Note: the PDK is modified. The flow below ran on IHP SG13G2 with a modified .lib file, in which the cells' delays, pin capacitances and power were randomly rescaled. The results are therefore not those of the original IHP SG13G2. The other PDK files (.lef, .gds, wire RC) are unchanged.

**config.mk**
```make
export PLATFORM = ihp-sg13g2
export DESIGN_NAME = multiplier_taint_track_nbit_flat
export DESIGN_NICKNAME = d
export VERILOG_FILES = /design/src/rtl/multiplier_taint_track_nbit_if.sv /design/src/rtl/multiplier_taint_track_nbit.sv /design/src/flat_wrapper.sv
export SDC_FILE = /design/constraint.sdc
export NUM_CORES = 1
export LEC_CHECK = 0
export ABC_AREA = 1
export BUFFER_PORTS_ARGS = -buffer_cell sg13g2_buf_2
export CAP_MARGIN = 20
export CORE_ASPECT_RATIO = 1.2
export CORE_MARGIN = 25
export CORE_UTILIZATION = 54
export DETAILED_ROUTE_END_ITERATION = 8
export GPL_ROUTABILITY_DRIVEN = 0
export LIB_FILES = /design/modified/sg13g2_stdcell_typ_1p20V_25C.lib
export PLACE_DENSITY = 0.86
export SETUP_SLACK_MARGIN = 0.1
export SYNTH_ARGS = -nofsm -noshare
export SYNTH_HDL_FRONTEND = slang
export SYNTH_SLANG_ARGS = --single-unit
```
**constraint.sdc**
```tcl
create_clock -name clk -period 2.05 [get_ports clk]
set_clock_uncertainty 0.05 [all_clocks]
set_input_delay 0.3075 -clock clk [delete_from_list [all_inputs] [get_ports clk]]
set_output_delay 0.3075 -clock clk [all_outputs]
set_load 0.05 [all_outputs]
```
**src/rtl/multiplier_taint_track_nbit_if.sv**
```systemverilog
`default_nettype none
// ============================================================================
// Module   : multiplier_taint_track_nbit_if
// Brief    : Request/response bundle for the taint-tracking multiplier.
// Revision : 1.0 - initial release
// ============================================================================
interface multiplier_taint_track_nbit_if #(
    parameter int WIDTH = 8
);
    logic                   start;
    logic                   sgn;
    logic [WIDTH-1:0]       multiplier;
    logic [WIDTH-1:0]       multiplicand;
    logic                   start_t;
    logic [WIDTH-1:0]       multiplier_t;
    logic [WIDTH-1:0]       multiplicand_t;
    logic                   busy;
    logic                   done;
    logic [2*WIDTH-1:0]     product;
    logic [2*WIDTH-1:0]     product_t;

    modport master (
        output start, sgn, multiplier, multiplicand,
        output start_t, multiplier_t, multiplicand_t,
        input  busy, done, product, product_t
    );

    modport slave (
        input  start, sgn, multiplier, multiplicand,
        input  start_t, multiplier_t, multiplicand_t,
        output busy, done, product, product_t
    );
endinterface
`default_nettype wire

```
**src/rtl/multiplier_taint_track_nbit.sv**
```systemverilog
`default_nettype none
// ============================================================================
// Module   : multiplier_taint_track_nbit
// Brief    : Shift-add sequential multiplier with per-bit conservative taint.
// Revision : 1.0 - initial release
// ============================================================================
module multiplier_taint_track_nbit #(
    parameter int WIDTH = 8
) (
    input  wire logic                        clk,
    input  wire logic                        rst,
    multiplier_taint_track_nbit_if.slave     bus
);

    localparam int PW    = 2 * WIDTH;
    localparam int CNT_W = (WIDTH > 1) ? $clog2(WIDTH) : 1;

    typedef enum logic [1:0] {
        S_IDLE = 2'd0,
        S_RUN  = 2'd1,
        S_DONE = 2'd2
    } state_t;

    state_t             state_q;
    logic [WIDTH-1:0]   a_q, b_q, at_q, bt_q;
    logic               neg_q, ctl_t_q;
    logic [PW-1:0]      acc_q, acc_t_q;
    logic [CNT_W-1:0]   cnt_q;
    logic               busy_q, done_q;
    logic [PW-1:0]      product_q, product_t_q;

    logic [WIDTH-1:0]   a_mag, b_mag, a_sh, at_sh;
    logic               a_bit, at_bit;
    logic [PW-1:0]      pp, pp_t, taint_or;
    logic [PW-1:0]      acc_d, acc_t_d, product_d, product_t_d;

    always_comb begin
        a_mag = (bus.sgn && bus.multiplier[WIDTH-1])   ? -bus.multiplier   : bus.multiplier;
        b_mag = (bus.sgn && bus.multiplicand[WIDTH-1]) ? -bus.multiplicand : bus.multiplicand;

        a_sh   = a_q  >> cnt_q;
        at_sh  = at_q >> cnt_q;
        a_bit  = a_sh[0];
        at_bit = at_sh[0];

        pp = a_bit ? ({{WIDTH{1'b0}}, b_q} << cnt_q) : '0;
        if (at_bit)
            pp_t = {PW{1'b1}} << cnt_q;
        else if (a_bit)
            pp_t = {{WIDTH{1'b0}}, bt_q} << cnt_q;
        else
            pp_t = '0;

        acc_d = acc_q + pp;
        // x | -x sets every bit at and above the lowest set bit of x.
        taint_or = acc_t_q | pp_t;
        acc_t_d  = taint_or | (-taint_or);

        product_d = neg_q ? -acc_d : acc_d;
        if (ctl_t_q)
            product_t_d = {PW{1'b1}};
        else if (neg_q)
            product_t_d = acc_t_d | (-acc_t_d);
        else
            product_t_d = acc_t_d;
    end

    always_ff @(posedge clk or negedge rst) begin
        if (!rst) begin
            state_q     <= S_IDLE;
            a_q         <= '0;
            b_q         <= '0;
            at_q        <= '0;
            bt_q        <= '0;
            neg_q       <= 1'b0;
            ctl_t_q     <= 1'b0;
            acc_q       <= '0;
            acc_t_q     <= '0;
            cnt_q       <= '0;
            busy_q      <= 1'b0;
            done_q      <= 1'b0;
            product_q   <= '0;
            product_t_q <= '0;
        end else begin
            case (state_q)
                S_IDLE: begin
                    done_q <= 1'b0;
                    if (bus.start) begin
                        state_q <= S_RUN;
                        busy_q  <= 1'b1;
                        a_q     <= bus.sgn ? a_mag : bus.multiplier;
                        b_q     <= bus.sgn ? b_mag : bus.multiplicand;
                        at_q    <= bus.multiplier_t;
                        bt_q    <= bus.multiplicand_t;
                        neg_q   <= bus.sgn & (bus.multiplier[WIDTH-1] ^ bus.multiplicand[WIDTH-1]);
                        ctl_t_q <= bus.start_t |
                                   (bus.sgn & (bus.multiplier_t[WIDTH-1] | bus.multiplicand_t[WIDTH-1]));
                        acc_q   <= '0;
                        acc_t_q <= '0;
                        cnt_q   <= '0;
                    end
                end
                S_RUN: begin
                    acc_q   <= acc_d;
                    acc_t_q <= acc_t_d;
                    cnt_q   <= cnt_q + CNT_W'(1);
                    if (cnt_q == CNT_W'(WIDTH - 1)) begin
                        state_q     <= S_DONE;
                        busy_q      <= 1'b0;
                        done_q      <= 1'b1;
                        product_q   <= product_d;
                        product_t_q <= product_t_d;
                    end
                end
                S_DONE: begin
                    state_q <= S_IDLE;
                    done_q  <= 1'b0;
                end
                default: begin
                    state_q <= S_IDLE;
                    busy_q  <= 1'b0;
                    done_q  <= 1'b0;
                end
            endcase
        end
    end

    assign bus.busy      = busy_q;
    assign bus.done      = done_q;
    assign bus.product   = product_q;
    assign bus.product_t = product_t_q;

endmodule
`default_nettype wire

```
**src/flat_wrapper.sv**
```systemverilog
// flat-port wrapper written by rule: the top's interface ports become plain ports
module multiplier_taint_track_nbit_flat 
#(
    parameter int WIDTH = 8
)
  (clk, rst, bus_start, bus_sgn, bus_multiplier, bus_multiplicand, bus_start_t, bus_multiplier_t, bus_multiplicand_t, bus_busy, bus_done, bus_product, bus_product_t);
  multiplier_taint_track_nbit_if #(.WIDTH(WIDTH)) bus_i ();
  input  wire logic clk;
  input  wire logic rst;
  input wire logic [$bits(bus_i.start)-1:0] bus_start;
  input wire logic [$bits(bus_i.sgn)-1:0] bus_sgn;
  input wire logic [$bits(bus_i.multiplier)-1:0] bus_multiplier;
  input wire logic [$bits(bus_i.multiplicand)-1:0] bus_multiplicand;
  input wire logic [$bits(bus_i.start_t)-1:0] bus_start_t;
  input wire logic [$bits(bus_i.multiplier_t)-1:0] bus_multiplier_t;
  input wire logic [$bits(bus_i.multiplicand_t)-1:0] bus_multiplicand_t;
  output wire logic [$bits(bus_i.busy)-1:0] bus_busy;
  output wire logic [$bits(bus_i.done)-1:0] bus_done;
  output wire logic [$bits(bus_i.product)-1:0] bus_product;
  output wire logic [$bits(bus_i.product_t)-1:0] bus_product_t;
  assign bus_i.start = bus_start;
  assign bus_i.sgn = bus_sgn;
  assign bus_i.multiplier = bus_multiplier;
  assign bus_i.multiplicand = bus_multiplicand;
  assign bus_i.start_t = bus_start_t;
  assign bus_i.multiplier_t = bus_multiplier_t;
  assign bus_i.multiplicand_t = bus_multiplicand_t;
  assign bus_busy = bus_i.busy;
  assign bus_done = bus_i.done;
  assign bus_product = bus_i.product;
  assign bus_product_t = bus_i.product_t;
  multiplier_taint_track_nbit #(.WIDTH(WIDTH)) u_core (.clk(clk), .rst(rst), .bus(bus_i));
endmodule
```
**ihp-sg13g2_excerpts/config.mk**
```make
# From ihp-sg13g2/config.mk (excerpt)
# The design's config.mk overrides what is set with ?=.
export DONT_USE_CELLS += \
sg13g2_lgcp_1 \
sg13g2_sighold \
sg13g2_slgcp_1 \
sg13g2_dfrbp_2
export MIN_ROUTING_LAYER    ?= Metal2
export MAX_ROUTING_LAYER    ?= Metal5
```
**ihp-sg13g2_excerpts/tech.lef**
```lef
# From ihp-sg13g2/lef/sg13g2_tech.lef (excerpt)
LAYER Metal1
  TYPE ROUTING ;
  DIRECTION HORIZONTAL ;
  PITCH 0.42 ;
  WIDTH 0.16 ;
END Metal1
LAYER Metal2
  TYPE ROUTING ;
  DIRECTION VERTICAL ;
  PITCH 0.48 ;
  WIDTH 0.20 ;
END Metal2
LAYER Metal3
  TYPE ROUTING ;
  DIRECTION HORIZONTAL ;
  PITCH 0.42 ;
  WIDTH 0.20 ;
END Metal3
LAYER Metal4
  TYPE ROUTING ;
  DIRECTION VERTICAL ;
  PITCH 0.48 ;
  WIDTH 0.20 ;
END Metal4
LAYER Metal5
  TYPE ROUTING ;
  DIRECTION HORIZONTAL ;
  PITCH 0.42 ;
  WIDTH 0.20 ;
END Metal5
# From ihp-sg13g2/lef/sg13g2_stdcell.lef (excerpt)
SITE CoreSite
  CLASS CORE ;
  SIZE 0.48 BY 3.78 ;
END CoreSite
```
**ihp-sg13g2_excerpts/setRC.tcl**
```tcl
# From ihp-sg13g2/setRC.tcl (excerpt)
# kohm/um and pF/um, for estimates until the routed wires are extracted.
set_layer_rc -layer Metal2 -resistance 2.53519E-03 -capacitance 1.69121E-04
set_layer_rc -layer Metal3 -resistance 1.54329E-03 -capacitance 1.82832E-04
set_layer_rc -layer Metal4 -resistance 6.31424E-04 -capacitance 1.66454E-04
set_layer_rc -layer Metal5 -resistance 6.84051E-04 -capacitance 8.57431E-05
set_wire_rc -signal -resistance 2.07259E-03 -capacitance 1.73072E-04
set_wire_rc -clock -resistance 2.48603E-03 -capacitance 1.44812E-04
```
**ihp-sg13g2_excerpts/modified/cells.lib**
```liberty
/* Modified .lib (not the original IHP SG13G2 values) */
/* Excerpt of the modified library that the flow read. Cells: for some kinds of gate, the type with
   the most instances after synthesis (run 1). Some cells of the worst setup path after synthesis
   (run 1) are included. Some of that path's arcs have their delay table, with only the index points
   near the path's slews and loads. Where several tables fit an arc's edges, the slowest sets its
   delay; tables that set no delay on this path are left out. Further tables are examples, with
   their first few index points only. Everything else is left out. */
/* /design/modified/sg13g2_stdcell_typ_1p20V_25C.lib (modified) */
library (sg13g2_stdcell_typ_1p20V_25C) {
  delay_model : table_lookup;
  capacitive_load_unit (1,pf);
  leakage_power_unit : "1pW";
  time_unit : "1ns";
  voltage_unit : "1V";
  nom_voltage : 1.2;
  power_lut_template (POWER_7x7ds1) {
    variable_1 : input_transition_time;
    variable_2 : total_output_net_capacitance;
  }
  lu_table_template (TIMING_DELAY_7x7ds1) {
    variable_1 : input_net_transition;
    variable_2 : total_output_net_capacitance;
  }
  power_lut_template (passive_POWER_7x1ds1) {
    variable_1 : input_transition_time;
  }
  cell (sg13g2_a21oi_1) {
    area : 9.072;
    cell_leakage_power : 67.5414;
    pin (Y) {
      direction : "output";
      function : "!((A1*A2)+B1)";
      timing () {
        related_pin : "A1";
        timing_sense : negative_unate;
        timing_type : combinational;
        cell_rise (TIMING_DELAY_7x7ds1) {
          index_1 ("0.0186, 0.0966");
          index_2 ("0.001, 0.0234");
          values ( \
            "0.0473793, 0.18049", \
            "0.0733743, 0.213274" \
          );
        }
      }
      internal_power () {
        related_pin : "B1";
        rise_power (POWER_7x7ds1) {
          index_1 ("0.0186, 0.0966");
          index_2 ("0.001, 0.0234, 0.039");
          values ( \
            "0.00138901, 0.00166615, 0.00164058", \
            "0.00135219, 0.00151201, 0.00154175" \
          );
        }
      }
    }
    pin (A1) {
      direction : "input";
      capacitance : 0.00271253;
    }
    pin (A2) {
      direction : "input";
      capacitance : 0.00274454;
    }
    pin (B1) {
      direction : "input";
      capacitance : 0.00259046;
    }
  }
  cell (sg13g2_and2_1) {
    area : 9.072;
    cell_leakage_power : 90.8226;
    pin (X) {
      direction : "output";
      function : "(A*B)";
      timing () {
        related_pin : "A";
        timing_sense : positive_unate;
        timing_type : combinational;
        cell_rise (TIMING_DELAY_7x7ds1) {
          index_1 ("0.0186, 0.0966");
          index_2 ("0.001, 0.0234, 0.039");
          values ( \
            "0.0822089, 0.167502, 0.221693", \
            "0.122124, 0.208624, 0.262721" \
          );
        }
      }
    }
    pin (A) {
      direction : "input";
      capacitance : 0.00223745;
    }
    pin (B) {
      direction : "input";
      capacitance : 0.00223179;
    }
  }
  cell (sg13g2_buf_1) {
    area : 7.2576;
    cell_leakage_power : 44.1268;
    pin (X) {
      direction : "output";
      function : "A";
    }
    pin (A) {
      direction : "input";
      capacitance : 0.00217285;
    }
  }
  cell (sg13g2_buf_16) {
    area : 45.36;
    pin (X) {
      direction : "output";
      function : "A";
      timing () {
        related_pin : "A";
        timing_sense : positive_unate;
        timing_type : combinational;
        cell_rise (TIMING_DELAY_7x7ds1) {
          index_1 ("0.0186, 0.0966");
          index_2 ("0.001, 0.3744, 0.624");
          values ( \
            "0.0458951, 0.106552, 0.142682", \
            "0.0767602, 0.138396, 0.17445" \
          );
        }
      }
    }
    pin (A) {
      direction : "input";
      capacitance : 0.0163679;
    }
  }
  cell (sg13g2_dfrbpq_1) {
    area : 48.9888;
    cell_leakage_power : 306.31;
    pin (Q) {
      direction : "output";
      function : "IQ";
      timing () {
        related_pin : "CLK";
        timing_sense : non_unate;
        timing_type : rising_edge;
        cell_rise (TIMING_DELAY_7x7ds1) {
          index_1 ("0.0186, 0.0966");
          index_2 ("0.001, 0.0234");
          values ( \
            "0.187574, 0.265867", \
            "0.23266, 0.311642" \
          );
        }
      }
    }
    pin (CLK) {
      direction : "input";
      capacitance : 0.00210496;
      internal_power () {
        rise_power (passive_POWER_7x1ds1) {
          index_1 ("0.0186, 0.0966, 0.174");
          values ( \
            "0.010384, 0.0100209, 0.0100457" \
          );
        }
      }
    }
    pin (D) {
      direction : "input";
      capacitance : 0.00107891;
    }
    pin (RESET_B) {
      direction : "input";
      capacitance : 0.00386586;
    }
    ff (IQ,IQN) {
      clear : "RESET_B'";
      clocked_on : "CLK";
      next_state : "D";
    }
  }
  cell (sg13g2_inv_1) {
    area : 5.4432;
    cell_leakage_power : 49.1425;
    pin (Y) {
      direction : "output";
      function : "!(A)";
    }
    pin (A) {
      direction : "input";
      capacitance : 0.00260938;
    }
  }
  cell (sg13g2_inv_8) {
    area : 18.144;
    pin (Y) {
      direction : "output";
      function : "!(A)";
      timing () {
        related_pin : "A";
        timing_sense : negative_unate;
        timing_type : combinational;
        cell_fall (TIMING_DELAY_7x7ds1) {
          index_1 ("0.0186, 0.0966");
          index_2 ("0.001, 0.1872");
          values ( \
            "0.0211963, 0.0961782", \
            "0.0413428, 0.156788" \
          );
        }
      }
    }
    pin (A) {
      direction : "input";
      capacitance : 0.0204301;
    }
  }
  cell (sg13g2_mux2_1) {
    area : 18.144;
    cell_leakage_power : 93.6088;
    pin (X) {
      direction : "output";
      function : "(!S*A0)+(S*A1)";
      timing () {
        related_pin : "A0";
        timing_sense : positive_unate;
        timing_type : combinational;
        cell_rise (TIMING_DELAY_7x7ds1) {
          index_1 ("0.0186, 0.0966");
          index_2 ("0.001, 0.0234");
          values ( \
            "0.0769849, 0.1458", \
            "0.111591, 0.18073" \
          );
        }
      }
    }
    pin (A0) {
      direction : "input";
      capacitance : 0.00278055;
    }
    pin (A1) {
      direction : "input";
      capacitance : 0.00288461;
    }
    pin (S) {
      direction : "input";
      capacitance : 0.00505031;
    }
  }
  cell (sg13g2_nand2_1) {
    area : 7.2576;
    cell_leakage_power : 56.8719;
    pin (Y) {
      direction : "output";
      function : "!(A*B)";
    }
    pin (A) {
      direction : "input";
      capacitance : 0.00216445;
    }
    pin (B) {
      direction : "input";
      capacitance : 0.00223359;
    }
  }
  cell (sg13g2_nand2_2) {
    area : 10.8864;
    pin (Y) {
      direction : "output";
      function : "!(A*B)";
      timing () {
        related_pin : "A";
        timing_sense : negative_unate;
        timing_type : combinational;
        cell_fall (TIMING_DELAY_7x7ds1) {
          index_1 ("0.0186, 0.0966");
          index_2 ("0.001, 0.0468, 0.078");
          values ( \
            "0.0388626, 0.179882, 0.272979", \
            "0.0681299, 0.237839, 0.332067" \
          );
        }
      }
    }
    pin (A) {
      direction : "input";
      capacitance : 0.00419372;
    }
    pin (B) {
      direction : "input";
      capacitance : 0.00428485;
    }
  }
  cell (sg13g2_nor2_1) {
    area : 7.2576;
    cell_leakage_power : 61.3634;
    pin (Y) {
      direction : "output";
      function : "!(A+B)";
      internal_power () {
        related_pin : "B";
        rise_power (POWER_7x7ds1) {
          index_1 ("0.0186, 0.0966, 0.174");
          index_2 ("0.001, 0.0234, 0.039");
          values ( \
            "0.0013741, 0.00163111, 0.00163265", \
            "0.00132278, 0.0014753, 0.00149715", \
            "0.00141757, 0.00146169, 0.0014734" \
          );
        }
      }
    }
    pin (A) {
      direction : "input";
      capacitance : 0.00276702;
    }
    pin (B) {
      direction : "input";
      capacitance : 0.00265634;
    }
  }
  cell (sg13g2_nor3_1) {
    area : 9.072;
    pin (Y) {
      direction : "output";
      function : "!(A+B+C)";
      timing () {
        related_pin : "C";
        timing_sense : negative_unate;
        timing_type : combinational;
        cell_rise (TIMING_DELAY_7x7ds1) {
          index_1 ("0.0186, 0.0966, 0.174");
          index_2 ("0.001, 0.0234");
          values ( \
            "0.0445257, 0.207281", \
            "0.0647417, 0.231109", \
            "0.0780821, 0.255674" \
          );
        }
      }
    }
    pin (A) {
      direction : "input";
      capacitance : 0.00273999;
    }
    pin (B) {
      direction : "input";
      capacitance : 0.00275026;
    }
    pin (C) {
      direction : "input";
      capacitance : 0.00263787;
    }
  }
  cell (sg13g2_o21ai_1) {
    area : 9.072;
    cell_leakage_power : 65.8528;
    pin (Y) {
      direction : "output";
      function : "!((A1+A2)*B1)";
      timing () {
        related_pin : "A1";
        timing_sense : negative_unate;
        timing_type : combinational;
        cell_rise (TIMING_DELAY_7x7ds1) {
          index_1 ("0.0186, 0.0966");
          index_2 ("0.001, 0.0234");
          values ( \
            "0.100931, 0.337677", \
            "0.143976, 0.386608" \
          );
        }
      }
    }
    pin (A1) {
      direction : "input";
      capacitance : 0.00316926;
    }
    pin (A2) {
      direction : "input";
      capacitance : 0.00314016;
    }
    pin (B1) {
      direction : "input";
      capacitance : 0.00301705;
    }
  }
  cell (sg13g2_or2_1) {
    area : 9.072;
    cell_leakage_power : 45.958;
    pin (X) {
      direction : "output";
      function : "(A+B)";
      timing () {
        related_pin : "A";
        timing_sense : positive_unate;
        timing_type : combinational;
        cell_rise (TIMING_DELAY_7x7ds1) {
          index_1 ("0.0186, 0.0966");
          index_2 ("0.001, 0.0234, 0.039");
          values ( \
            "0.0653854, 0.141916, 0.192298", \
            "0.108495, 0.185632, 0.236076" \
          );
        }
      }
    }
    pin (A) {
      direction : "input";
      capacitance : 0.00212313;
    }
    pin (B) {
      direction : "input";
      capacitance : 0.00197552;
    }
  }
  cell (sg13g2_xnor2_1) {
    area : 14.5152;
    cell_leakage_power : 89.5928;
    pin (Y) {
      direction : "output";
      function : "!(A^B)";
    }
    pin (A) {
      direction : "input";
      capacitance : 0.00579044;
    }
    pin (B) {
      direction : "input";
      capacitance : 0.00524096;
    }
  }
  cell (sg13g2_xor2_1) {
    area : 14.5152;
    pin (X) {
      direction : "output";
      function : "(A^B)";
      timing () {
        related_pin : "B";
        timing_sense : positive_unate;
        timing_type : combinational;
        when : "!A";
        cell_rise (TIMING_DELAY_7x7ds1) {
          index_1 ("0.0186, 0.0966");
          index_2 ("0.001, 0.0234");
          values ( \
            "0.0621328, 0.168778", \
            "0.0881261, 0.196574" \
          );
        }
      }
    }
    pin (A) {
      direction : "input";
      capacitance : 0.00591763;
    }
    pin (B) {
      direction : "input";
      capacitance : 0.00528968;
    }
  }
}
```
Results with the modified .lib:
; ---- After elaboration in Yosys (flattened, before gate mapping)
; Index checks and enable logic that the tools add are counted.
[totals]
register_bits = 105
in_bits = 37
output_inout_bits = 34
word_cells = 72
[classes]
add_sub_neg = 7
eq_ne = 5
shift = 5
muxes = 23
bitwise_logic = 9
reduce_logical = 9
[op_table]
columns = op, count
row1 = two-way mux 16 bit, 7
row2 = one-hot mux 16 bit (2 select lines), 2
row3 = negator 16 bit, 3
row4 = OR 16 bit, 3
row5 = two-way mux 8 bit, 4
row6 = left shift 8 x 3 -> 16 bit, 2
row7 = adder 16 bit, 1
row8 = negator 8 bit, 2
row9 = left shift 16 x 3 -> 16 bit (first input constant), 1
row10 = right shift 8 x 3 -> 1 bit, 2
row11 = AND reduction 2 bit, 4
row12 = one-hot mux 3 bit (2 select lines), 1
row13 = two-way mux 1 bit, 4
row14 = two-way mux 2 bit, 2
row15 = one-hot mux 2 bit (2 select lines), 1
row16 = adder 3 x 1 -> 3 bit (second input constant), 1
row17 = == test 3 bit (second input constant), 1
row18 = two-way mux 3 bit, 1
row19 = one-hot mux 1 bit (3 select lines), 1
row20 = AND reduction 3 bit, 1
row21 = AND 1 bit, 2
row22 = == test 2 x 1 -> 1 bit (second input constant), 1
row23 = == test 2 bit (second input constant), 1
row24 = logical AND 1 bit, 2
row25 = 7 further kinds, 8

; ---- Logic depth before layout (Yosys ltp)
; Gate-level depths: netlist (run 1).
[depth]
ltp_word = 10
ltp_mapped = 35
ltp_nobuf = 33

; ---- Worst setup path before layout (run 1)
; No wires, ideal clock.
[synth_timing]
path_kind = register -> register
from = reg u_core.cnt_q[0]
to = reg u_core.product_q[15] (netlist: u_core.bus.product[15])
setup_ps = 140
arrival_time_ps = 2051
required_ps = 1860
path_slack_ps = -190
path_stages_with_launch = 33
n_path_buf = 2
period_less_slack_ps = 2240
cell_sequence = dfrbpq_1 > buf_16 > inv_8 > buf_16 > nor2b_1 > nor2_1 > nor2_1 > nor2_2 > nor2_2 > inv_4 > nor2_2 > xor2_1 > nor2b_1 > nor2b_1 > xnor2_1 > nor2b_1 > nor2b_1 > nor2b_1 > nor2_1 > nor2_2 > nand2_2 > nor2_1 > nor2_1 > nor2_2 > nand2_2 > nor2_2 > nand2_2 > nor2_2 > nor2_2 > nor2_1 > nor3_1 > nor3_1 > nor2b_1
[synth_via]
elab_chain_len = 5
word_cells_on_any_way = 8
cone_classes = add/sub: 2 / eq/ne: 1 / shift: 2 / mux: 2 / reduce/logical: 1
[synth_lines]
columns = item, line_no
row1 = "start, declared", multiplier_taint_track_nbit.sv:28  ; logic [CNT_W-1:0] cnt_q;
row2 = "start signal, assigned", multiplier_taint_track_nbit.sv:106  ; cnt_q <= cnt_q + CNT_W'(1);
row3 = left shift 8 x 3 -> 16 bit / right shift 8 x 3 -> 1 bit (equally long branches), "multiplier_taint_track_nbit.sv:46, multiplier_taint_track_nbit.sv:41"
row4 = two-way mux 16 bit, multiplier_taint_track_nbit.sv:46  ; pp = a_bit ? ({{WIDTH{1'b0}}, b_q} << cnt_q) : '0;
row5 = adder 16 bit, multiplier_taint_track_nbit.sv:54  ; acc_d = acc_q + pp;
row6 = negator 16 bit, multiplier_taint_track_nbit.sv:59  ; product_d = neg_q ? -acc_d : acc_d;
row7 = two-way mux 16 bit, multiplier_taint_track_nbit.sv:59
row8 = "end signal, assigned", multiplier_taint_track_nbit.sv:111  ; product_q <= product_d;
row9 = "end, declared", multiplier_taint_track_nbit.sv:30  ; logic [PW-1:0] product_q, product_t_q;
; Several ways; a longest one is shown, not always the timed one.
; A chain may end at the register's enable or synchronous reset.

; ---- Worst setup path in the final report (run 1)
[layout_timing]
from = reg u_core.cnt_q[0]
to = reg u_core.product_t_q[14] (netlist: u_core.bus.product_t[14])
[layout_via]
elab_chain_len = 10
word_cells_on_any_way = 15
cone_classes = add/sub: 2 / eq/ne: 1 / shift: 4 / mux: 4 / bitwise: 3 / reduce/logical: 1
[layout_lines]
columns = item, line_no
row1 = left shift 8 x 3 -> 16 bit / right shift 8 x 3 -> 1 bit (equally long branches), "multiplier_taint_track_nbit.sv:50, multiplier_taint_track_nbit.sv:41"
row2 = two-way mux 16 bit, multiplier_taint_track_nbit.sv:49  ; else if (a_bit)
row3 = two-way mux 16 bit, multiplier_taint_track_nbit.sv:47  ; if (at_bit)
row4 = OR 16 bit, multiplier_taint_track_nbit.sv:56  ; taint_or = acc_t_q | pp_t;
row5 = negator 16 bit, multiplier_taint_track_nbit.sv:57  ; acc_t_d = taint_or | (-taint_or);
row6 = OR 16 bit, multiplier_taint_track_nbit.sv:57
row7 = negator 16 bit, multiplier_taint_track_nbit.sv:63  ; product_t_d = acc_t_d | (-acc_t_d);
row8 = OR 16 bit, multiplier_taint_track_nbit.sv:63
row9 = two-way mux 16 bit, multiplier_taint_track_nbit.sv:62  ; else if (neg_q)
row10 = two-way mux 16 bit, multiplier_taint_track_nbit.sv:60  ; if (ctl_t_q)
row11 = "end signal, assigned", multiplier_taint_track_nbit.sv:112  ; product_t_q <= product_t_d;
row12 = "end, declared", multiplier_taint_track_nbit.sv:30
; Several ways; a longest one is shown, not always the timed one.

; ---- The excerpt's cells in the synthesized netlist (run 1)
[synth_cells_by_type]
columns = cell_type, count, total_area_um2
row1 = nor2_1, 180, 1306.4
row2 = inv_1, 128, 696.7
row3 = dfrbpq_1, 105, 5143.8
row4 = a21oi_1, 102, 925.3
row5 = nor3_1, 32, 290.3
row6 = xnor2_1, 28, 406.4
row7 = buf_1, 25, 181.4
row8 = mux2_1, 15, 272.2
row9 = and2_1, 10, 90.7
row10 = nand2_1, 10, 72.6
row11 = nand2_2, 9, 98.0
row12 = xor2_1, 7, 101.6
row13 = o21ai_1, 4, 36.3
row14 = buf_16, 2, 90.7
row15 = or2_1, 2, 18.1
row16 = inv_8, 1, 18.1
row17 = other types (20), 151, 1673.0
row18 = total, 811, 11421.8

; ---- Slew, load and delay along the worst setup path after synthesis (run 1)
; No wires, ideal clock.
[synth_path_start]
path_kind = register -> register
launch_clock_arrival_ns = 0.0000
[synth_arcs]
columns = cell_type, arc, edges, input_transition_ns, load_cap_pF, cell_delay_ns, out_arrival_ns
row1 = dfrbpq_1, CLK->Q, rise->rise, 0.0000, 0.0166, 0.2314, 0.2314
row2 = buf_16, A->X, rise->rise, 0.0926, 0.0473, 0.0828, 0.3142
row3 = inv_8, A->Y, rise->fall, 0.0237, 0.0188, 0.0300, 0.3442
row4 = buf_16, A->X, fall->fall, 0.0194, 0.0317, 0.0565, 0.4007
row5 = nor2b_1, A->Y, fall->rise, 0.0180, 0.0027, 0.0367, 0.4375
row6 = nor2_1, B->Y, rise->fall, 0.0340, 0.0026, 0.0244, 0.4619
row7 = nor2_1, B->Y, fall->rise, 0.0180, 0.0052, 0.0489, 0.5107
row8 = nor2_2, A->Y, rise->fall, 0.0506, 0.0124, 0.0414, 0.5522
row9 = nor2_2, B->Y, fall->rise, 0.0293, 0.0255, 0.0891, 0.6413
row10 = inv_4, A->Y, rise->fall, 0.0989, 0.0262, 0.0741, 0.7154
row11 = nor2_2, B->Y, fall->rise, 0.0522, 0.0076, 0.0499, 0.7653
row12 = xor2_1, B->X, rise->rise, 0.0444, 0.0079, 0.1038, 0.8692
row13 = [9 not listed], --, --, --, --, --, --
row14 = nor2_1, A->Y, fall->rise, 0.0447, 0.0027, 0.0487, 1.5202
row15 = nor2_1, B->Y, rise->fall, 0.0372, 0.0102, 0.0410, 1.5613
row16 = nor2_2, B->Y, fall->rise, 0.0449, 0.0122, 0.0603, 1.6216
row17 = nand2_2, A->Y, rise->fall, 0.0580, 0.0050, 0.0671, 1.6887
row18 = nor2_2, B->Y, fall->rise, 0.0536, 0.0072, 0.0492, 1.7379
row19 = nand2_2, B->Y, rise->fall, 0.0434, 0.0071, 0.0769, 1.8148
row20 = nor2_2, B->Y, fall->rise, 0.0672, 0.0080, 0.0550, 1.8698
row21 = nor2_2, B->Y, rise->fall, 0.0478, 0.0078, 0.0305, 1.9002
row22 = nor2_1, B->Y, fall->rise, 0.0221, 0.0027, 0.0378, 1.9380
row23 = nor3_1, C->Y, rise->fall, 0.0369, 0.0026, 0.0269, 1.9649
row24 = nor3_1, C->Y, fall->rise, 0.0243, 0.0027, 0.0586, 2.0235
row25 = nor2b_1, A->Y, rise->fall, 0.0611, 0.0011, 0.0273, 2.0508
[synth_capture]
arrival_time_ns = 2.0508
required_ns = 1.8604
path_slack_ns = -0.1904

Results with the modified .lib:
==> results of run 1 <==
-- worst max-delay path: cells and delay by family, from the launching register on --
kind / cells / cell delay, ps
AND/OR/NAND/NOR: 19 / 1500
buffers and inverters: 7 / 450
flip-flops: 1 / 240
AO/OA/AOI/OAI: 3 / 180
-- layout make-up --
cell class                      instances  area, um^2  area share
Clock buffer                           32         858      0.0571
Multi-Input combinational cell        530        5380       0.358
Inverter                              141         827      0.0551
Sequential cell                       105        5150       0.343
Timing Repair Buffer                  352        2810       0.187
-- flip-flops by register name, indices dropped and copies added (netlist names) --
name                  count
u_core.acc_q             16
u_core.acc_t_q           16
u_core.bus.product       16
u_core.bus.product_t     16
u_core.a_q                8
u_core.at_q               8
u_core.b_q                8
u_core.bt_q               8
u_core.cnt_q              3
u_core.state_q            2
u_core.bus.busy           1
u_core.bus.done           1
u_core.ctl_t_q            1
u_core.neg_q              1
-- Yosys cell counts, types with 9 or more instances --
cell type	instances
nor3_1	32
nor2_2	18
a22oi_1	44
nand2_2	9
dfrbpq_1	105
a21oi_1	102
nor2b_1	35
inv_1	128
nand2_1	10
inv_2	9
nor2_1	180
and2_1	10
nor3_2	10
buf_1	25
xnor2_1	28
mux2_1	15
-- worst min path at each step --
stage / from / to / slack (ps) / cells past startpoint
after floorplan: u_core.a_q[2] / u_core.a_q[2] / 250 / 2
after global placement: u_core.at_q[7] / u_core.at_q[7] / 260 / 2
after detailed placement: u_core.bus.product[6] / u_core.bus.product[6] / 270 / 2
after CTS: bus_multiplicand_t[0] / u_core.bt_q[0] / 180 / 3
after global routing: bus_start_t / u_core.ctl_t_q / 180 / 3
final: bus_multiplicand_t[0] / u_core.bt_q[0] / 190 / 3
-- routing by layer --
metal,up-vias,share of wire,GRT usage
Metal1,3366,-,-
Metal2,3162,0.50,0.258
Metal3,503,0.38,0.132
Metal4,4,0.11,0.0128
Metal5,-,0.0017,0
-- stage by stage --
| step | TNS, ps | utilization | worst slack (ps) |
|---|---|---|---|
| after floorplan | -1410 | - | -175 |
| after global placement | -2020 | 0.645 | -221 |
| after detailed placement | -3300 | 0.645 | -289 |
| after CTS | -4060 | 0.724 | -240 |
| after global routing | -16450 | 0.735 | -702 |
| final | -12010 | 0.735 | -553 |
-- what timing repair did --
| action | CTS | global route |
|---|---|---|
| endpoints found under the setup margin | 27 | 54 |
| pin swaps | 20 | 12 |
| setup buffers | 72 | 11 |
| gates resized for setup | 53 | 38 |
-- cell families after synthesis --
group	count (synthesis)
buf+inv	176
mux	15
xor+xnor	35
flops	105
simple gates	318
compound gates	162
==> results by group, run 1 <==
STA
  – Max-fanout violation count: 1
  – Tmin final: 2600 ps
  – Worst hold margin: 192 ps
  – RSZ-0062 raised after global routing: true
  – Final WS setup: -553 ps
  – Final worst-path cycle share: 1.27
  – Hold Vio Cnt, Final: 0
  – Setup violators final: 33
  – Slew @ Worst Pin: 261 ps
  – Slew HR: 0.896
  – Highest Clock Rate: 0.384 GHz
  – Final Slew Violations: 0

Setup path
  – Reg2Reg Launch Point: u_core.cnt_q[0]
  – R2R setup slack: -550 ps
  – WS Path Type: reg -> reg
  – Critical Path Start Type: flop
  – Crit path max fanout: 5
  – CP Capture Type: flop
  – Slowest cell on crit path: dfrbpq_2
  – CP endpoint: u_core.bus.product_t[14]
  – Critical Path Max Stage Delay: 240 ps
  – Critical Path AT: 2630 ps
  – Register-to-Register Path Depth: 29
  – Crit path from: u_core.cnt_q[0]
  – RR Endpoint: u_core.bus.product_t[14]
  – CP Data Required Time: 2080 ps

Clock tree
  – Clock latency on the worst-skew pair: 230 ps
  – Hold buffer count at cts: 0
  – Clock Sink Count: 105
  – Clock root buffer: buf_8
  – Worst-case clock buffer depth: 2
  – CTS tree: built
  – Total number of H-tree levels: 4
  – CTS clk-pin slew, worst paths: 20 ps
  – Number of buffers created by CTS: 17

GRT
  – First-pass GRT wire length: 43200 um
  – Vias in the first global route: 6571
  – Global Route Usage Sum: 0.0970
  – Initial antenna violation count: 0
  – Overflow left after global routing: 0
  – Largest net degree at the start of global routing: 17

Route
  – Post-route ant nets: 0
  – Initial detailed-routing violation count: 639
  – Vias: 7035
  – WL Metal4: 3340 um
  – DR WL Metal3: 11000 um
  – Wirelength per Cell: 25.1 um
  – Remaining DRCs: 0
  – Vias/cell: 6.06
  – Post-Route WL: 29100 um
  – WL Metal2: 14700 um
  – Pre-Repair DR Iteration Count: 5

Floorplan
  – Die span in x: 183 um
  – Die area: 38300 um^2
  – Core Box Area: 20500 um^2
  – N_taps: 0
  – FP Rows: 41
  – Initial Utilization: 0.558
  – Die H: 209 um
  – IO Count: 71

Cells and area
  – Fin nets: 1184
  – Fin area: 15000 um^2
  – Final Instance Count excl. Fillers: 1160
  – # diodes: 0
  – Area Growth Syn to Fin: 31.6%
  – Most common cell after layout, fill and taps aside: buf_1
  – Share of cells above drive strength 1: 0.222
  – Filler instances: 829
  – Commonest cells after routing, fill and taps aside: buf_1, nor2_1, inv_1

Synth
  – Mean Syn Cell Area: 14.1 um^2
  – Area contributors post-synth: dfrbpq_1, nor2_1, a21oi_1
  – Yosys warning count: 1
  – Area share of and/or/nand/nor cells after synthesis: 0.237
  – Net Count, Synth: 848
  – Sequential fraction of the synthesis area: 0.450
  – Synth top area share: 0.450
  – Syn Inst Count: 811
  – Netlist cell types: 36
  – Xor/xnor share of the synthesized area: 0.0445
  – Yosys reg bits: 105
  – Compound-gate portion of the synthesized area: 0.141
  – Synthesized area: 11400 um^2
  – Leading area contributor after synthesis: dfrbpq_1
  – Largest family of logic cells by synthesized area: simple AND/OR/NAND/NOR gates
  – Ys flop type: dfrbpq_1
  – Mux contribution to synthesized area: 0.0238

Place
  – Area of placed instances: 13200 um^2
  – DP HPWL: 18400 um
  – Dpl cells: 1045
  – Port bufs: 70

Flow run
  – Max Cap Violations: 0

Run status
  – Violated checks: max-fanout violations, negative setup slack
  – Status: finished with violations

Min path
  – Hold Path Class: in -> reg
Power of run 1 is not shown: default switching activity piles up to over one toggle a cycle in this logic, so the estimate is an artifact.
==> inputs of run 2 (changes only) <==
--- a/config.mk
+++ b/config.mk
@@ -9,7 +9,6 @@
 export BUFFER_PORTS_ARGS = -buffer_cell sg13g2_buf_2
 export CAP_MARGIN = 20
 export CORE_ASPECT_RATIO = 1.2
-export CORE_MARGIN = 25
 export CORE_UTILIZATION = 54
 export DETAILED_ROUTE_END_ITERATION = 8
 export GPL_ROUTABILITY_DRIVEN = 0
Results with the modified .lib:
==> run 2 against run 1 <==
The flow still finishes with violations (max-fanout violations, negative setup slack). Critical path depth fell by 2. Utilization is 1.6 points lower. Non-clock buffer count down 25. Global-route usage up 0.76 points. Maximum frequency is 2.8% higher. Critical endpoint is now u_core.acc_t_q[11]. Wire length fell by 11%. Die area is 15% lower. Clock-buffer cell count decreased by 8. Register-to-register slack improved by 70 ps.
==> results by group, run 2 (synthesis results as in run 1) <==
Run status
  – Status: finished with violations
  – Violated checks: max-fanout violations, negative setup slack

Cells and area
  – Filler instances: 879
  – Final Instance Count excl. Fillers: 1127
  – Fin nets: 1159
  – # diodes: 0
  – Sequential Area: 5150 um^2
  – Multi-input gate area: 5370 um^2
  – Area Growth Syn to Fin: 29.1%
  – Most common cell after layout, fill and taps aside: buf_1
  – Commonest cells after routing, fill and taps aside: buf_1, nor2_1, inv_1
  – Share of cells above drive strength 1: 0.220

STA
  – Slew @ Worst Pin: 298 ps
  – Max-fanout violation count: 1
  – Final WS setup: -482 ps
  – Tmin final: 2530 ps
  – Final worst-path cycle share: 1.24
  – Hold Vio Cnt, Final: 0
  – Worst hold margin: 195 ps
  – Final Slew Violations: 0
  – Highest Clock Rate: 0.395 GHz
  – Setup violators final: 31
  – RSZ-0062 raised after global routing: true
  – Slew HR: 0.881

Clock tree
  – Clock latency on the worst-skew pair: 240 ps
  – CTS tree: built
  – CTS clk-pin slew, worst paths: 20 ps
  – Number of buffers created by CTS: 17
  – Clock Sink Count: 105
  – Clock root buffer: buf_8
  – Worst-case clock buffer depth: 2
  – Total number of H-tree levels: 4

Floorplan
  – Die H: 194 um
  – FP Rows: 41
  – Core Box Area: 20500 um^2
  – Initial Utilization: 0.556
  – N_taps: 0
  – Die area: 32600 um^2
  – IO Count: 71
  – Die span in x: 168 um

Power
  – Cell area power density: 764 nW/um^2
  – Net Switching: 0.00460 W
  – Static Leakage: 231 nW
  – Internal power: 0.00666 W
  – Gate power share: 0.503
  – Max rail drop VDD: 0.0140 V
  – Sequential share of power: 0.372
  – Switching Share: 0.409
  – Clk pwr share: 0.125

Setup path
  – Critical Path Start Type: flop
  – Most Frequent Cell on Critical Path: buf_1
  – Critical Path AT: 2570 ps
  – Reg2Reg Launch Point: u_core.cnt_q[0]
  – Crit path max-delay family: simple AND/OR/NAND/NOR gates
  – Slowest cell on crit path: dfrbpq_2
  – Register-to-Register Path Depth: 27
  – Crit path buffers/inverters: 12
  – WS Path Type: reg -> reg
  – CP Capture Type: flop
  – R2R setup slack: -480 ps
  – RR Endpoint: u_core.acc_t_q[11]
  – CP Data Required Time: 2090 ps
  – Crit path max fanout: 7
  – Critical Path Max Stage Delay: 230 ps

Min path
  – Hold Path Class: in -> reg
  – Worst hold stages: 3
  – Hold_sp: bus_multiplicand_t[3]
  – Hold EP: u_core.bt_q[3]

GRT
  – First-pass GRT wire length: 39200 um
  – Overflow left after global routing: 0
  – Largest net degree at the start of global routing: 17
  – Vias in the first global route: 6231
  – Initial antenna violation count: 0
  – Global Route Usage Sum: 0.105

Place
  – DP HPWL: 18200 um
  – Dpl cells: 1062
  – DP Worst Slack: -315 ps
  – Port bufs: 70

Route
  – Wirelength per Cell: 22.9 um
  – Post-route ant nets: 0
  – Vias/cell: 5.84
  – Vias: 6583
  – Initial detailed-routing violation count: 424
  – Pre-Repair DR Iteration Count: 5
  – Remaining DRCs: 0
  – Post-Route WL: 25800 um

Flow run
  – Max Cap Violations: 0
run 2: changes by cell type in the layout (fill, tap and decap cells not counted), moves of 2 or more:
| cell | before | now |
|---|---|---|
| buf_1 | 261 | 235 |
| buf_2 | 101 | 95 |
| nor3_1 | 23 | 25 |
| nor3_2 | 19 | 17 |
run 2: final cells by class:
type                    instances  area share
multi-input cells             530       0.364
flip-flops and latches        105       0.349
repair buffers                327       0.176
inverters                     141      0.0565
clock buffers                  24      0.0543
run 2: metrics by stage:
stage / setup TNS (ps) / utilization / power (W) / cell area [um^2]
final: -8920 / 0.718 / 0.0113 / 14700
after detailed placement: -4330 / 0.649 / 0.00904 / 13300
after global routing: -13880 / 0.718 / 0.0120 / 14700
after floorplan: -1410 / - / 0.00730 / 11500
after CTS: -3320 / 0.702 / 0.0107 / 14400
after global placement: -2170 / 0.649 / 0.00884 / 13300
run 2: how the worst max path moves through the flow:
stage                                from                     end  slack, ps  cells past startpoint
after CTS                 u_core.cnt_q[0]      u_core.acc_t_q[14]       -250                     29
after global placement    u_core.cnt_q[0]  u_core.bus.product[15]       -230                     34
after global routing        u_core.a_q[0]  u_core.bus.product[14]       -660                     30
final                     u_core.cnt_q[0]      u_core.acc_t_q[11]       -480                     27
after detailed placement  u_core.cnt_q[0]  u_core.bus.product[15]       -320                     34
after floorplan           u_core.cnt_q[0]      u_core.acc_t_q[15]       -170                     29
run 2: tightest hold or removal path, stage by stage:
cell	delay, ps
buf_2	50
nor2_1	50
a21oi_1	30
run 2: power by group through the flow:
stage	Combinational, W	Sequential (W)	Clock (W)
6_report	0.00567	0.00419	0.00141
5_1_grt	0.00626	0.00426	0.00149
4_1_cts	0.00512	0.00417	0.00142
3_5_place_dp	0.00486	0.00418	0
3_3_place_gp	0.00468	0.00416	0
2_1_floorplan	0.00273	0.00457	0
run 2: timing repair:
action,in CTS,in global routing
hold buffers,0,0
pin swaps,8,29
endpoints found under the setup margin,32,43
setup buffers,20,21
gates resized for setup,35,47
run 2: metal layers:
layer / wire [um] / vias up / global-route usage / share of wire
Metal4: 1980 / 2 / 0.00430 / 0.077
Metal2: 13300 / 2947 / 0.281 / 0.52
Metal5: 23 / - / 0 / 0.00089
Metal1: - / 3303 / - / -
Metal3: 10400 / 331 / 0.151 / 0.40
(Power assumes the default switching activity.)
==> inputs of run 3 (changes only) <==
--- a/config.mk
+++ b/config.mk
@@ -9,11 +9,11 @@
 export BUFFER_PORTS_ARGS = -buffer_cell sg13g2_buf_2
 export CAP_MARGIN = 20
 export CORE_ASPECT_RATIO = 1.2
-export CORE_UTILIZATION = 54
+export CORE_UTILIZATION = 50
 export DETAILED_ROUTE_END_ITERATION = 8
 export GPL_ROUTABILITY_DRIVEN = 0
 export LIB_FILES = /design/modified/sg13g2_stdcell_typ_1p20V_25C.lib
-export PLACE_DENSITY = 0.86
+export PLACE_DENSITY = 0.81
 export SETUP_SLACK_MARGIN = 0.1
 export SYNTH_ARGS = -nofsm -noshare
 export SYNTH_HDL_FRONTEND = slang
Results with the modified .lib:
==> run 3 against run 2 <==
Clock power is 7% higher. Via count is 15% higher. Highest routed layer unchanged. Clock-buffer cell count is 8 higher. Final cell count is 9.4% higher. Cell area is 7.7% higher. First-iteration DRC count is 57% higher. Sequential share of layout area is 2.5 points lower. Combinational power is 14% higher. Die area is 6.4% higher. Utilization is 0.65 points lower. Non-clock buffer count is 98 higher. The run still ends with max-fanout violations, negative setup slack unresolved.
==> results by group, run 3 (synthesis results as in run 1) <==
Floorplan
  – N_taps: 0
  – Initial Utilization: 0.512
  – Core Box Area: 22300 um^2
  – Die area: 34700 um^2
  – Die span in x: 173 um
  – FP Rows: 43
  – Die H: 201 um
  – IO Count: 71

Route
  – Pre-Repair DR Iteration Count: 5
  – Post-route ant nets: 0
  – Remaining DRCs: 0
  – Post-Route WL: 32400 um
  – Vias/cell: 6.16
  – Initial detailed-routing violation count: 664
  – DR WL Metal3: 12000 um
  – Vias: 7595
  – Wirelength per Cell: 26.3 um
  – WL Metal2: 15500 um
  – WL Metal4: 4840 um

Setup path
  – CP Capture Type: flop
  – Slowest cell on crit path: dfrbpq_2
  – RR Endpoint: u_core.acc_t_q[7]
  – Register-to-Register Path Depth: 33
  – CP endpoint: u_core.acc_t_q[7]
  – Critical Path Start Type: flop
  – Most Frequent Cell on Critical Path: buf_1
  – Critical Path AT: 2750 ps
  – Crit path from: u_core.cnt_q[0]
  – Crit path max fanout: 5
  – Critical Path Max Stage Delay: 240 ps
  – WS Path Type: reg -> reg
  – Reg2Reg Launch Point: u_core.cnt_q[0]
  – R2R setup slack: -660 ps
  – CP Data Required Time: 2090 ps

Clock tree
  – Total number of H-tree levels: 4
  – Clock root buffer: buf_8
  – Hold buffer count at cts: 0
  – Clock Sink Count: 105
  – CTS clk-pin slew, worst paths: 20 ps
  – Worst-case clock buffer depth: 2
  – CTS tree: built
  – Clock latency on the worst-skew pair: 240 ps
  – Number of buffers created by CTS: 17

GRT
  – Largest net degree at the start of global routing: 17
  – Vias in the first global route: 6830
  – Initial antenna violation count: 0
  – Overflow left after global routing: 0
  – First-pass GRT wire length: 44000 um
  – Global Route Usage Sum: 0.110

STA
  – Slew @ Worst Pin: 344 ps
  – Final TNS setup: -16300 ps
  – Hold Vio Cnt, Final: 0
  – Max-fanout violation count: 1
  – Slew HR: 0.863
  – Final WS setup: -662 ps
  – Final Slew Violations: 0
  – Final worst-path cycle share: 1.32
  – RSZ-0062 raised after global routing: true
  – Tmin final: 2710 ps
  – Highest Clock Rate: 0.369 GHz
  – Setup violators final: 40

Min path
  – Hold Path Class: in -> reg

Flow run
  – Max Cap Violations: 0

Place
  – DP HPWL: 17900 um
  – Port bufs: 70
  – Dpl cells: 1049
  – DP Worst Slack: -310 ps

Cells and area
  – # diodes: 0
  – Fin nets: 1257
  – Share of cells above drive strength 1: 0.282
  – Final Instance Count excl. Fillers: 1233
  – Area Growth Syn to Fin: 39.1%
  – Commonest cells after routing, fill and taps aside: buf_1, buf_2, nor2_1
  – Most common cell after layout, fill and taps aside: buf_1

Run status
  – Status: finished with violations
  – Violated checks: max-fanout violations, negative setup slack

Power
  – Static Leakage: 257 nW
  – Total power: 0.0122 W
  – Max rail drop VDD: 0.0153 V
  – Cell area power density: 768 nW/um^2
[run 3: changes by cell type in the layout (fill, tap and decap cells not counted), sizes merged]
cell / delta
buf: +106
[run 3: worst min path at each step]
stage	start	cells after the start	slack, ps	endpoint
after floorplan	u_core.a_q[2]	2	250	u_core.a_q[2]
after global placement	u_core.bus.product[4]	2	260	u_core.bus.product[4]
after detailed placement	u_core.bus.product[4]	2	270	u_core.bus.product[4]
after CTS	bus_multiplicand_t[0]	3	180	u_core.bt_q[0]
after global routing	bus_multiplicand_t[0]	3	150	u_core.bt_q[0]
final	bus_multiplicand_t[0]	3	180	u_core.bt_q[0]
[run 3: critical path: cells and delay by family, from the launching register on]
family          cells  cell delay [ps]
buf+inv            19             1060
simple gates       12             1050
flops               1              240
compound gates      2              140
[run 3: final cells by class]
class / count / area [um^2]
multi-input combinational: 530 / 5530
inverter: 141 / 856
fill: 942 / 6430
timing repair buffer: 425 / 3490
sequential: 105 / 5150
clock buffer: 32 / 858
[run 3: repair_timing]
| item | CTS | global route |
|---|---|---|
| setup buffers | 121 | 31 |
| setup endpoints to repair | 28 | 49 |
| gates resized for setup | 54 | 131 |
| pin swaps | 26 | 44 |
[run 3: metal layers]
metal | track usage | part of all wire | vias to the layer above
Metal4 | 0.0183 | 0.15 | 18
Metal1 | - | - | 3510
Metal2 | 0.298 | 0.48 | 3427
Metal5 | 0 | 0.0031 | -
Metal3 | 0.147 | 0.37 | 640
[run 3: metrics by stage]
step                      hold WS [ps]  instance area, um^2   util
after floorplan                    251                11500      -
after global placement             264                13200  0.593
after detailed placement           267                13200  0.593
after CTS                          178                15200  0.682
after global routing               153                15900  0.712
final                              185                15900  0.712
[run 3: report_power, final]
group	internal (W)	total [W]	switching [W]
Sequential	0.00382	0.00423	0.000406
Combinational	0.00222	0.00646	0.00424
Clock	0.000908	0.00151	0.000602
